## config.mk

```make
export PLATFORM = asap7
export DESIGN_NAME = mem_port_arbiter
export DESIGN_NICKNAME = d
export VERILOG_FILES = /design/src/rtl/mem_arb_pkg.sv /design/src/rtl/mem_arb_select.sv /design/src/rtl/mem_port_arbiter.sv
export SDC_FILE = /design/constraint.sdc
export NUM_CORES = 1
export LEC_CHECK = 0
export BUFFER_PORTS_ARGS = -buffer_cell BUFx3_ASAP7_75t_R
export CAP_MARGIN = 30
export CORE_MARGIN = 1.5
export CORE_UTILIZATION = 35
export CORNER = BC
export CTS_BUF_LIST = BUFx4_ASAP7_75t_R BUFx8_ASAP7_75t_R
export DETAILED_ROUTE_END_ITERATION = 10
export PLACE_DENSITY = 0.71
export SLEW_MARGIN = 15
export SYNTH_ARGS = -nofsm -noshare
export SYNTH_HDL_FRONTEND = slang
export SYNTH_SLANG_ARGS = --single-unit
```

## constraint.sdc

```tcl
# times in ps, capacitances in fF
create_clock -name clk -period 218 [get_ports clk]
set_clock_uncertainty 15 [all_clocks]
set_input_delay 10.9 -clock clk [delete_from_list [all_inputs] [get_ports clk]]
set_output_delay 10.9 -clock clk [all_outputs]
set_load 1 [all_outputs]
```

## src/rtl/mem_arb_pkg.sv

```systemverilog
// Shared types and constants for the memory port arbiter.
package mem_arb_pkg;

   // Width of the latency and starvation counters; bounds both to 1..15.
   localparam int CNT_W = 4;

   // Access sequencing: accept in IDLE, strobe in ISSUE, wait out the
   // memory latency, then pulse the response.
   typedef enum logic [1:0] {
      IDLE  = 2'd0,
      ISSUE = 2'd1,
      WAIT  = 2'd2,
      RESP  = 2'd3
   } arb_state_t;

   // Requester that owns the access in flight.
   typedef enum logic {
      REQ_I = 1'b0,
      REQ_D = 1'b1
   } req_id_t;

endpackage

```

## src/rtl/mem_arb_select.sv

```systemverilog
// Winner selection between fetch and data requesters, with a saturating
// starvation counter that forces fetch to win after STARVE_MAX losses.
module mem_arb_select
   import mem_arb_pkg::*;
#(
   parameter int STARVE_MAX = 4
) (
   input  logic clk,
   input  logic reset,
   input  logic idle,
   input  logic ireq_valid,
   input  logic dreq_valid,
   output logic grant_i,
   output logic grant_d
);

   localparam logic [CNT_W-1:0] STARVE_LIM = CNT_W'(STARVE_MAX);

   logic [CNT_W-1:0] starve_cnt;

   // Data has priority unless fetch has already lost STARVE_MAX times in a row.
   always_comb begin
      // NOTE: every always_comb output gets a default first so no path can infer a latch.
      grant_i = 1'b0;
      grant_d = 1'b0;
      if (idle) begin
         grant_i = ireq_valid && (!dreq_valid || (starve_cnt == STARVE_LIM));
         grant_d = dreq_valid && !grant_i;
      end
   end

   // Count consecutive lost arbitrations for fetch; only IDLE cycles count.
   always_ff @(posedge clk or negedge reset) begin
      if (!reset) begin
         // NOTE: sequential state uses non-blocking assignments so every flop samples pre-edge values.
         starve_cnt <= '0;
      end else if (idle) begin
         if (!ireq_valid || grant_i) begin
            starve_cnt <= '0;
         end else if (grant_d && (starve_cnt != STARVE_LIM)) begin
            starve_cnt <= starve_cnt + 1'b1;
         end
      end
   end

endmodule

```

## src/rtl/mem_port_arbiter.sv

```systemverilog
// Shares one single-ported synchronous memory between the instruction fetch
// and data requesters. One access in flight; each access gets exactly one
// mem_en strobe and one response pulse to its owner.
module mem_port_arbiter
   import mem_arb_pkg::*;
#(
   parameter int ADDR_W      = 32,
   parameter int DATA_W      = 64,
   parameter int MEM_LATENCY = 2,
   parameter int STARVE_MAX  = 4
) (
   input  logic              clk,
   input  logic              reset,
   // fetch requester
   input  logic              ireq_valid,
   input  logic [ADDR_W-1:0] ireq_addr,
   output logic              ireq_ready,
   output logic              irsp_valid,
   output logic [DATA_W-1:0] irsp_data,
   // data requester
   input  logic              dreq_valid,
   input  logic              dreq_we,
   input  logic [ADDR_W-1:0] dreq_addr,
   input  logic [DATA_W-1:0] dreq_wdata,
   output logic              dreq_ready,
   output logic              drsp_valid,
   output logic [DATA_W-1:0] drsp_data,
   // memory side
   output logic              mem_en,
   output logic              mem_we,
   output logic [ADDR_W-1:0] mem_addr,
   output logic [DATA_W-1:0] mem_wdata,
   input  logic [DATA_W-1:0] mem_rdata,
   // status
   output logic              busy
);

   // Counter load value in ISSUE so that the WAIT count reaches zero in the
   // cycle mem_rdata becomes valid.
   localparam logic [CNT_W-1:0] LAT_LOAD = CNT_W'(MEM_LATENCY - 1);

   arb_state_t       state;
   arb_state_t       next_state;
   req_id_t          owner;
   logic             lat_we;
   logic [CNT_W-1:0] lat_cnt;
   logic             idle;
   logic             grant_i;
   logic             grant_d;
   logic             accept;
   logic             capture;

   // Readies are held low during reset even though the state already reads IDLE.
   assign idle    = (state == IDLE) && reset;
   assign accept  = grant_i || grant_d;
   assign capture = (state == WAIT) && (lat_cnt == '0) && !lat_we;

   mem_arb_select #(
      .STARVE_MAX (STARVE_MAX)
   ) u_select (
      .clk        (clk),
      .reset      (reset),
      .idle       (idle),
      .ireq_valid (ireq_valid),
      .dreq_valid (dreq_valid),
      .grant_i    (grant_i),
      .grant_d    (grant_d)
   );

   assign ireq_ready = grant_i;
   assign dreq_ready = grant_d;
   assign busy       = (state != IDLE);
   assign irsp_valid = (state == RESP) && (owner == REQ_I);
   assign drsp_valid = (state == RESP) && (owner == REQ_D);

   // State register.
   always_ff @(posedge clk or negedge reset) begin
      if (!reset) begin
         state <= IDLE;
      end else begin
         state <= next_state;
      end
   end

   // Next-state logic: one pass IDLE -> ISSUE -> WAIT -> RESP -> IDLE per access.
   always_comb begin
      next_state = state;
      unique case (state)
         IDLE:    if (accept) next_state = ISSUE;
         ISSUE:   next_state = WAIT;
         WAIT:    if (lat_cnt == '0) next_state = RESP;
         RESP:    next_state = IDLE;
         default: next_state = IDLE;
      endcase
   end

   // Latch the winning request; the memory-side outputs are these registers,
   // so mem_en is high only in the ISSUE cycle that follows an accept.
   always_ff @(posedge clk or negedge reset) begin
      if (!reset) begin
         // NOTE: the address/data registers are reset too because every output must read 0 in reset.
         owner     <= REQ_D;
         lat_we    <= 1'b0;
         mem_en    <= 1'b0;
         mem_we    <= 1'b0;
         mem_addr  <= '0;
         mem_wdata <= '0;
      end else begin
         mem_en <= accept;
         mem_we <= grant_d && dreq_we;
         if (accept) begin
            owner     <= grant_i ? REQ_I : REQ_D;
            lat_we    <= grant_d && dreq_we;
            mem_addr  <= grant_i ? ireq_addr : dreq_addr;
            mem_wdata <= grant_d ? dreq_wdata : '0;
         end
      end
   end

   // Latency counter: loaded in ISSUE, counts down to zero in WAIT.
   always_ff @(posedge clk or negedge reset) begin
      if (!reset) begin
         lat_cnt <= '0;
      end else if (state == ISSUE) begin
         lat_cnt <= LAT_LOAD;
      end else if ((state == WAIT) && (lat_cnt != '0)) begin
         lat_cnt <= lat_cnt - 1'b1;
      end
   end

   // Capture read data into the owner's response register; stores leave it untouched.
   always_ff @(posedge clk or negedge reset) begin
      if (!reset) begin
         irsp_data <= '0;
         drsp_data <= '0;
      end else if (capture) begin
         if (owner == REQ_I) begin
            irsp_data <= mem_rdata;
         end else begin
            drsp_data <= mem_rdata;
         end
      end
   end

endmodule

```

* After elaboration in Yosys (flattened, before gate mapping)
Cells that the tools add are included.
Word-level totals: register bits after elaboration 238, input port bits 197, output and inout port bits 231, logic and storage cells 60
Operators by class: add/sub/neg operators 2, eq/ne operators 7, multiplexer cells 12, bitwise gates (word level) 1, reductions and logical operators 27
Operators by type and width (number):
- 2-to-1 mux 64 bit | 1
- 2-to-1 mux 32 bit | 1
- 2-to-1 mux 4 bit | 4
- logical AND 1 bit | 10
- one-hot mux 2 bit (4 select lines) | 1
- AND reduction 2 bit | 4
- nonzero test 2 bit | 3
- adder 4 x 1 -> 4 bit, second input constant | 1
- equality test 2 bit, second input constant | 2
- equality test 4 x 3 -> 1 bit, second input constant | 1
- logical NOT 1 bit | 4
- logical NOT 4 bit | 1
- 2-to-1 mux 2 bit | 2
- != test 2 bit, second input constant | 2
- != test 4 x 3 -> 1 bit, second input constant | 1
- nonzero test 4 bit | 1
- subtractor 4 x 1 -> 4 bit, second input constant | 1
- logical OR 1 bit | 3
- 2-to-1 mux 1 bit | 3
- equality test 2 x 1 -> 1 bit, second input constant | 1
- logical NOT 2 bit | 1
- inverter 1 bit | 1

* Longest topological paths before layout
Gate-level depths: netlist (run 1).
depth after elaboration 9, mapped depth 8, depth with buffers taken out 4

* Hierarchy
From an unflattened synthesis (run 1), not the netlist that was laid out.
Unflattened totals: cells, all modules 1180, area, all modules 163.325 um^2
By module, submodules not included:
- mem_port_arbiter | instances 1, cells an instance 1149, area an instance 159.039 um^2, sequential area each 88.705 um^2
- mem_arb_select | instances 1, cells an instance 31, area an instance 4.287 um^2, sequential area each 1.516 um^2

* Least setup slack after synthesis (run 1)
No wires, ideal clock.
path kind register to register, start point reg u_select.starve_cnt[0], end point reg mem_wdata[0], library setup time 14.8 ps, arrival 175.9 ps, required time 188.2 ps, setup slack 12.3 ps, cell stages (with the launch flop) 7, path buffers 2, period minus slack after synthesis 205.7 ps, path through DFFASRHQNx1 > NAND2x1 > OA31x2 > OA211x2 > BUFx4f > BUFx2 > AO22x1
Between the ends: longest elaborated chain between the ends 7, elaborated cells on any way between the ends 9, those cells by class eq/ne: 1; mux: 3; reduce/logical: 5
Ends and longest elaborated chain:
- from (decl) | RTL line mem_arb_select.sv:19 | logic [CNT_W-1:0] starve_cnt;
- from (signal assigned) | RTL line mem_arb_select.sv:41 | starve_cnt <= starve_cnt + 1'b1;
- equality test 4 x 3 -> 1 bit * | RTL line mem_arb_select.sv:27 | grant_i = ireq_valid && (!dreq_valid || (starve_cnt == STARVE_LIM));
- logical OR 1 bit * | RTL line mem_arb_select.sv:27
- logical AND 1 bit * | RTL line mem_arb_select.sv:27
- logical NOT 1 bit | RTL line mem_arb_select.sv:28 | grant_d = dreq_valid && !grant_i;
- logical AND 1 bit | RTL line mem_arb_select.sv:28
- 2-to-1 mux 1 bit | RTL line mem_arb_select.sv:26 | if (idle) begin
- 2-to-1 mux 64 bit / logical OR 1 bit (equally long branches) | RTL line mem_port_arbiter.sv:115, mem_port_arbiter.sv:55
- to (signal assigned) | RTL line mem_port_arbiter.sv:115 | mem_wdata <= grant_d ? dreq_wdata : '0;
- to (decl) | RTL line mem_port_arbiter.sv:32 | output logic [DATA_W-1:0] mem_wdata,
Every way passes the cells marked *; elsewhere a longest branch is shown, timed or not. A chain may end at the register's enable or synchronous reset.

* Final worst setup path (run 1)
start point reg state[1], end point reg drsp_data[28]
Between the ends: longest elaborated chain between the ends 4
Ends and longest elaborated chain:
- from (decl) | RTL line mem_port_arbiter.sv:42 | arb_state_t state;
- from (signal assigned) | RTL line mem_port_arbiter.sv:81 | state <= next_state;
- equality test 2 bit | RTL line mem_port_arbiter.sv:56 | assign capture = (state == WAIT) && (lat_cnt == '0) && !lat_we;
- logical AND 1 bit (2 in series) | RTL line mem_port_arbiter.sv:56
- AND reduction 2 bit (no source line)
- to (signal assigned) | RTL line mem_port_arbiter.sv:140 | drsp_data <= mem_rdata;
- to (decl) | RTL line mem_port_arbiter.sv:27 | output logic [DATA_W-1:0] drsp_data,
Every way passes these cells.

==> flow_summary.ini, run 1 <==
[pwr]
power.net_switching_mw = 3.336
p_seq_frac = 0.336
leakage_nw = 168.7
clockPowerShare = 0.150
p_int_mw = 6.610
p_sw_frac = 0.3354
power.density_nw_per_um2 = 34020
ir_drop_mv = 16.40
pwr-share-comb = 0.514

[clocking]
htree_levels = 1
cts_tree = built
clk_pin_slew_ps = 12
clk_latency_ps = 74
root_buffer = BUFx4
clk_path_buf_depth = 3
clock-sinks = 238
numCtsBuffers = 29

[floorplan]
row_count = 78
die_area_um2 = 587.7
initial_core_util = 0.3534
boundaryPins = 428
core_um2 = 446.9
die_y_um = 24.24
chipWidth_um = 24.24

[place]
routabilityCongestion = 0.5645
place_inst = 1843
dp_worst_setup_slack_ps = 6.779
place_hpwl_mm = 3.230
place_area_um2 = 208.8
port_buffers = 427

[synth]
ys_top_cells_by_area = DFFASRHQNx1 (57%), NAND2x1 (9.1%), OA21x2 (8.3%)
synth_compound_area_frac = 0.1706
synth_cells = 1045
mappedNetlistArea_um2 = 157.9
netlist.area_leader.share = 0.5713
ys_ff_latch = 238
synth_top_area_cell = DFFASRHQNx1
yosysWarnings = 1
avgSynthCellArea_um2 = 0.1511
synth_cell_type_count = 31
yosys.area_share.simple = 0.1481
synth-xor-area-share = 0.001016
synth_fa_ha_area_frac = 0.0008309
synth_comb_area_leader = compound AO/OA/AOI/OAI gates
synth-seq-area-share = 0.5713

[grt]
grt_max_degree = 126
first_global_vias = 13590
grt_overflow = 0
grt_pass1_wl_mm = 7.353
track_usage = 0.09506

[sta]
setup_slack_ps = -29.23
setup_violations = 128
hold_viol = 36
tightest_slew_ps = 188.7
slew_violations = 0
fin_crit_ps = 247.2
period_share = 1.134
fmax_ghz = 4.045
whs_ps = -43.68
slew_headroom = 0.4103
rsz0062_at_grt = true

[critical_path]
worstRegToRegCells = 8
start_kind = flip-flop
r2r_start = state[1]
worst_setup_path_end_kind = flip-flop
worstSetupEndpoint = drsp_data[28]
worstSetupStartpoint = state[1]
rrSetupSlack_ps = -29
worst_ep_required_time_ps = 264
cp_max_fo = 17
critPathArrivalTime_ps = 293
crit_type = flip-flop to flip-flop
r2r-end = drsp_data[28]

[detailed_routing]
drt_wl_total_mm = 6.194
wire_per_inst_um = 2.214
ant_nets = 0
dr_wl_m3_mm = 3.195
drc = 0
drt_iter0_drc = 386
drt_pass1_iterations = 5
vias = 17010
m2_length_mm = 1.822
wl_m4_um = 887
vias_per_cell = 6.079

[finish]
drive_gt1_frac = 0.6442
multi_input_area_um2 = 54.92
layout.cells.non_filler = 2798
final_util = 0.6541
diodes = 0
final_area_um2 = 292.4
area_delta_synth_final_pct = 85.12
seqCellArea_um2 = 90.22
nets = 2818
n_fill_cell = 1692

[run_status]
violations = hold timing, setup timing
outcome = complete, but fails checks

[job]
max_cap_violations = 0

[hold_path]
hold_class = input pin to flip-flop
## critical path, cell delays in order, from the launching register on
cell and delay (ps):
DFFASRHQNx1 42, BUFx6f 17, BUFx6f 13, BUFx12f 13, OR5x2 43, BUFx6f 19, BUFx12f 16, NAND2x2 18
OA21x2 18
## how the worst min path moves through the flow
stage                              start       endpoint  cells after the start
after floorplan                    reset          owner                      0
after global placement    dreq_wdata[27]  mem_wdata[27]                      2
after detailed placement  dreq_wdata[24]  mem_wdata[24]                      2
after CTS                 dreq_wdata[18]  mem_wdata[18]                      2
after global routing       ireq_addr[15]   mem_addr[15]                      3
final                      ireq_addr[25]   mem_addr[25]                      3
## cell families (layout without fill, tap and decap cells)
family,Yosys count,in the layout
other,1,238
XOR/XNOR,1,1
adder cells (fa/ha/maj),1,1
AO/OA/AOI/OAI,239,239
flip-flops,238,238
buffers and inverters,308,1668
AND/OR/NAND/NOR,257,257
## synthesized netlist by cell type
| cell type | instances |
|---|---|
| OR5x1 | 2 |
| OA21x2 | 128 |
| AND4x1 | 3 |
| OA211x2 | 34 |
| AO22x1 | 65 |
| INVx1 | 242 |
| NOR2x1 | 2 |
| NAND3x1 | 2 |
| AO21x1 | 5 |
| AND3x1 | 4 |
| OA31x2 | 1 |
| NAND2x1 | 165 |
| AO32x1 | 2 |
| BUFx3 | 14 |
| MAJx2 | 1 |
| OAI21x1 | 1 |
| DFFASRHQNx1 | 238 |
| BUFx6f | 18 |
| OR4x1 | 32 |
| AOI22x1 | 1 |
| BUFx2 | 31 |
| OR3x1 | 8 |
| OR2x2 | 33 |
| BUFx4f | 3 |
| AND2x2 | 2 |
| NAND2x2 | 1 |
| XOR2x2 | 1 |
| TIEHIx1 | 1 |
| AND5x1 | 2 |
| AOI21x1 | 2 |
| NOR3x1 | 1 |
## power groups by stage
stage	clock network (mW)	logic, mW	registers, mW
after global routing	1.55	5.29	3.37
final	1.49	5.11	3.34
after detailed placement	0	4.01	3.25
after CTS	1.49	4.23	3.22
after floorplan	0	2.53	3.18
after global placement	0	3.96	3.24
## layout make-up
type	count	area share
timing repair buffer	1374	0.3895
sequential	238	0.3086
multi-input combinational	498	0.1879
inverter	242	0.03631
tie	238	0.03561
clock buffer	46	0.02528
tap	156	0.01556
clock inverter	6	0.001297
## repair_timing
action / CTS / global route
endpoints found under the setup margin: 3 / 184
pin swaps: 3 / 15
gates resized for setup: 21 / 148
hold endpoints to repair: 471 / 325
setup buffers: 10 / 23
cloned: 2 / 21
hold buffers: 382 / 467
## routing by layer
| metal | GRT usage | vias to the layer above | part of all wire |
|---|---|---|---|
| M7 | 0 | - | 0 |
| M6 | 0 | 0 | 0.00032 |
| M5 | 0.03167 | 2 | 0.046 |
| M4 | 0.04551 | 268 | 0.14 |
| M3 | 0.1888 | 1516 | 0.52 |
| M2 | 0.2022 | 9023 | 0.29 |
| M1 | - | 6200 | - |
## registers in the layout, summed over array words and instances, names as in the netlist
register,count
mem_en,1
mem_we,1
drsp_data,64
lat_we,1
u_select.starve_cnt,4
irsp_data,64
state,2
owner,1
mem_wdata,64
mem_addr,32
lat_cnt,4
## cells in the final DEF (no fill, tap or decap), types with 3 or more instances in the layout
| cell | Yosys | routed |
|---|---|---|
| NAND2x1 | 165 | 96 |
| DFFASRHQNx1 | 238 | 238 |
| TIEHIx1 | 1 | 238 |
| NAND2x2 | 1 | 70 |
| BUFx6f | 18 | 32 |
| OA21x2 | 128 | 128 |
| INVx1 | 242 | 241 |
| OR4x1 | 32 | 32 |
| AND4x1 | 3 | 3 |
| INVx2 | 0 | 5 |
| AO21x1 | 5 | 5 |
| BUFx8 | 0 | 37 |
| BUFx3 | 14 | 460 |
| BUFx12f | 0 | 21 |
| AO22x1 | 65 | 64 |
| AND3x1 | 4 | 3 |
| BUFx4 | 0 | 15 |
| BUFx2 | 31 | 850 |
| OR2x2 | 33 | 32 |
| OR3x1 | 8 | 8 |
| OA211x2 | 34 | 34 |
## stage by stage
stage               setup TNS (ps)  power (mW)  hold slack (ps)
CTS                         -67.04       8.942           -69.16
floorplan                        0       5.712           -29.89
global placement                 0       7.206            10.38
global route                 -2261       10.21           -49.23
finish                       -1631       9.946           -43.68
detailed placement               0       7.252            10.52
(Power assumes the default switching activity.)
==> run 2: changes to the inputs <==
Settings changed: CORE_MARGIN 1.5 to 1.
==> flow_summary.ini, run 2 (same netlist as run 1, synthesis figures left out) <==
[finish]
final_util = 0.6688
diodes = 0
layout.cells.non_filler = 2829
mostFrequentLayoutCells = BUFx2 (858), BUFx3 (464), INVx1 (240)
drive_gt1_frac = 0.6536
largestRegisters = drsp_data x64, irsp_data x64, mem_wdata x64
layout_commonest_cell = BUFx2
area_delta_synth_final_pct = 88.78
nets = 2849

[sta]
fmax_ghz = 4.182
slew_violations = 0
finalSetupTns_ps = -1196
fin_crit_ps = 239.1
setup_violations = 164
slew_headroom = 0.3309
whs_ps = -45.02
period_share = 1.097
setup_slack_ps = -21.11
hold_viol = 37
tightest_slew_ps = 214.1
rsz0062_at_grt = true

[job]
max_cap_violations = 0

[pwr]
leakage_nw = 177.9
ir_drop_mv = 14.65
power.density_nw_per_um2 = 34430

[detailed_routing]
vias_per_cell = 6.283
ant_nets = 0
drt_iter0_drc = 332
drt_wl_total_mm = 6.356
drc = 0
dr_wl_m3_mm = 3.339
wire_per_inst_um = 2.247
vias = 17770
m2_length_mm = 1.745
wl_m4_um = 971
drt_pass1_iterations = 4

[clocking]
cts_tree = built
clk_pin_slew_ps = 15
htree_levels = 1
clk_latency_ps = 77
numCtsBuffers = 29
clock-sinks = 238
clk_path_buf_depth = 3
root_buffer = BUFx4

[hold_path]
hold_class = input pin to flip-flop

[critical_path]
critPathArrivalTime_ps = 213
cp_max_fo = 3
worst_setup_path_end_kind = output port
worst_ep_required_time_ps = 192
crit_type = flip-flop to output port
start_kind = flip-flop

[run_status]
outcome = complete, but fails checks
violations = hold timing, setup timing

[grt]
grt_pass1_wl_mm = 7.074
track_usage = 0.09994
grt_max_degree = 93
grt_overflow = 0
first_global_vias = 13570

[floorplan]
row_count = 78
initial_core_util = 0.3543
core_um2 = 445.8
die_y_um = 23.24
die_area_um2 = 540.2
boundaryPins = 428
chipWidth_um = 23.24

[place]
port_buffers = 427
dp_worst_setup_slack_ps = 5.356
routabilityCongestion = 0.5768
place_inst = 1846
place_hpwl_mm = 2.980
[run 2: cell count changes in the layout (fill, tap and decap cells not counted), sizes merged]
cell	change
BUF	+30
CKINVDC	+1
[run 2: report_power, final]
part	leakage [nW]	switching (mW)	total (mW)	internal (mW)
Sequential	28.0	0.657	3.38	2.72
Combinational	144	2.18	5.42	3.25
Clock	6.28	0.635	1.46	0.829
[run 2: final timing paths]
| check | from | to | slack (ps) | depth (start not counted) |
|---|---|---|---|---|
| setup / recovery | state[0] | dreq_ready | -21 | 5 |
| hold / removal | ireq_addr[22] | mem_addr[22] | -45 | 3 |
| setup reg to reg | state[1] | irsp_data[62] | -15 | 8 |
| hold reg to reg | mem_wdata[31] | mem_wdata[31] | 32 | 2 |
| max in group asynchronous | reset | irsp_data[48] | -14 | 9 |
| min in group asynchronous | reset | state[0] | 14 | 8 |
[run 2: per-stage QoR]
stage	instance area [um2]	hold slack (ps)	total power [mW]
6_report	298.1	-45.02	10.26
5_1_grt	298.1	-49.81	10.52
4_1_cts	247.5	-69.78	8.936
3_5_place_dp	209.7	0.6076	7.264
3_3_place_gp	209.7	-0.07754	7.228
2_1_floorplan	168.3	-29.89	5.712
[run 2: what timing repair did]
item | CTS | global route
pin swaps | 3 | 12
gates cloned | 2 | 32
endpoints found under the setup margin | 3 | 170
setup buffers | 13 | 32
hold buffers | 384 | 472
resized for setup | 16 | 179
endpoints found under the hold margin | 379 | 266
[run 2: critical path, stage by stage, from the launching register on]
cell         delay [ps]
DFFASRHQNx1          47
BUFx6f               18
AND3x4               17
OA211x2              28
BUFx6f               14
BUFx6f               11
[run 2: final cells by class]
class,instances,area (um2)
clock buffers,45,6.998
clock inverters,7,0.7290
fillers,1594,147.7
inverters,242,10.63
multi-input cells,498,55.83
flip-flops and latches,238,90.22
well taps,156,4.549
tie cells,238,10.41
repair buffers,1405,118.8
[run 2: metal layers]
metal / share of wire / GRT usage / vias to the layer above
M3: 0.53 / 0.1996 / 1827
M5: 0.047 / 0.02806 / 2
M6: 0 / 0 / 0
M4: 0.15 / 0.04939 / 328
M2: 0.27 / 0.2147 / 9355
M7: 0 / 0 / -
M1: - / - / 6262
==> run 3: changes to the inputs <==
Settings changed: ABC_AREA set to 1, CORE_MARGIN 1 to not set, PLACE_DENSITY 0.71 to 0.7.
==> flow_summary.ini, run 3 <==
[run_status]
outcome = complete, but fails checks
violations = hold timing, setup timing

[synth]
synth_cell_type_count = 25
synthArstFlopShare = 1.000
ys_ff_latch = 238
avgSynthCellArea_um2 = 0.1474
mappedNetlistArea_um2 = 184.2
synthFlopType = DFFASRHQNx1
synth-seq-area-share = 0.4898
yosysWarnings = 1
synth_cells = 1250
post-synth-top-count-cell = NAND2x1
netlist.area_leader.share = 0.4898
synth_top_area_cell = DFFASRHQNx1
ys_top_cells_by_count = NAND2x1 (265), INVx1 (244), DFFASRHQNx1 (238), NAND3x1 (160), NOR2x1 (103)
ys_top_cells_by_area = DFFASRHQNx1 (49%), NAND3x1 (14%), NAND2x1 (13%)

[floorplan]
chipWidth_um = 24.94
boundaryPins = 428
row_count = 84
die_y_um = 24.94
core_um2 = 519.3
die_area_um2 = 622.0
initial_core_util = 0.3547

[pwr]
leakage_nw = 186.6
total_power_mw = 10.25
power.density_nw_per_um2 = 31510
ir_drop_mv = 12.36

[detailed_routing]
drt_iter0_drc = 310
drt_wl_total_mm = 6.730
m2_length_mm = 2.027
ant_nets = 0
wire_per_inst_um = 2.155
drc = 0
wl_m4_mm = 1.055
drt_pass1_iterations = 6
vias_per_cell = 6.165
dr_wl_m3_mm = 3.361
vias = 19250

[hold_path]
whs_path_depth = 5
min_to = mem_addr[21]
hold_class = input pin to flip-flop
min-delay-start = ireq_addr[21]

[critical_path]
r2r-end = irsp_data[6]
cp_max_fo = 53
critPathArrivalTime_ps = 290
worstRegToRegCells = 4
start_kind = flip-flop
crit_type = flip-flop to flip-flop
worst_setup_path_end_kind = flip-flop
rrSetupSlack_ps = -30
worst_ep_required_time_ps = 260
r2r_start = owner

[place]
place_hpwl_mm = 3.428
place_inst = 2077
port_buffers = 427
routabilityCongestion = 0.5709
dp_worst_setup_slack_ps = 7.835

[sta]
rsz0062_at_grt = true
period_share = 1.135
hold_viol = 26
fmax_ghz = 4.040
setup_violations = 52
tightest_slew_ps = 241.4
setup_slack_ps = -29.53
slew_violations = 0
fin_crit_ps = 247.5
whs_ps = -28.15
slew_headroom = 0.2457

[clocking]
root_buffer = BUFx8
cts_tree = built
clock-sinks = 238
clk_path_buf_depth = 3
clk_pin_slew_ps = 11
htree_levels = 1
clk_latency_ps = 65
numCtsBuffers = 29

[grt]
grt_pass1_wl_mm = 7.848
first_global_vias = 15080
grt_max_degree = 88
track_usage = 0.09669
grt_overflow = 0

[finish]
layout_commonest_cell = BUFx2
layout.cells.non_filler = 3123
multi_input_area_um2 = 78.11
largestRegisters = drsp_data x64, irsp_data x64, mem_wdata x64
drive_gt1_frac = 0.5387
final_util = 0.6267
mostFrequentLayoutCells = BUFx2 (939), BUFx3 (486), NAND2x1 (248)
n_fill_cell = 1812
area_delta_synth_final_pct = 76.67
nets = 3132
seqCellArea_um2 = 90.22
diodes = 0

[job]
max_cap_violations = 0
run 3: cell count changes after synthesis, moves of 62 or more:
cell	change
NAND3x1	+158
OA21x2	-126
NOR2x1	+101
NAND2x1	+100
AO22x1	-65
AO21x1	+62
run 3: what timing repair did:
item,4_1_cts,5_1_grt
gates resized for setup,5,101
hold buffers,431,523
setup buffers,11,24
pin swaps,3,33
cloned,1,11
hold endpoints to repair,383,344
setup endpoints to repair,4,86
run 3: layout make-up:
| type | count | area share |
|---|---|---|
| clock buffer | 49 | 0.02366 |
| tie | 238 | 0.03199 |
| clock inverter | 2 | 0.0004032 |
| timing repair inverter | 1 | 0.0001792 |
| sequential | 238 | 0.2773 |
| tap | 168 | 0.01505 |
| inverter | 246 | 0.03351 |
| multi-input combinational | 692 | 0.2400 |
| timing repair buffer | 1489 | 0.3779 |
run 3: worst max path at each step:
| stage | startpoint | end | slack, ps | cells after the start |
|---|---|---|---|---|
| final | owner | irsp_data[6] | -30 | 4 |
| after global routing | owner | irsp_data[6] | -29 | 4 |
| after CTS | state[0] | ireq_ready | -7 | 7 |
| after detailed placement | state[1] | irsp_data[12] | 8 | 6 |
| after global placement | state[1] | irsp_data[12] | 12 | 6 |
| after floorplan | state[0] | drsp_data[10] | 13 | 8 |
run 3: power breakdown:
group | leakage [nW] | total, mW | internal, mW | switching [mW]
registers | 27.6 | 3.18 | 2.80 | 0.385
logic | 152 | 5.56 | 2.67 | 2.89
clock network | 6.63 | 1.51 | 0.893 | 0.615
total | 187 | 10.3 | 6.36 | 3.89
run 3: layer usage:
layer / track usage / part of all wire / vias up
M1: - / - / 6889
M7: 0 / 0 / -
M3: 0.1947 / 0.50 / 1953
M4: 0.04788 / 0.16 / 272
M5: 0.01945 / 0.042 / 2
M6: 0 / 0 / 0
M2: 0.2118 / 0.30 / 10140
run 3: kinds of logic (layout without fill, tap and decap cells):
| logic type | Yosys count | count (layout) | synth area share |
|---|---|---|---|
| simple gates | 543 | 543 | 0.3238 |
| buf+inv | 319 | 1787 | 0.1007 |
| flops | 238 | 238 | 0.4898 |
| compound gates | 145 | 145 | 0.08201 |
| xor+xnor | 4 | 4 | 0.003483 |
| other cells | 1 | 238 | 0.0002375 |
run 3: per-stage QoR:
step | setup TNS (ps) | area (um2)
floorplan | 0 | 194.6
global placement | 0 | 237.7
detailed placement | 0 | 237.7
CTS | -8.493 | 278.1
global route | -656.5 | 325.4
finish | -275.5 | 325.4
run 3: critical path, cell delays in order, from the launching register on:
cell and delay (ps):
DFFASRHQNx1 46, BUFx3 22, BUFx24 23, NAND3x2 51
NAND2x1 10
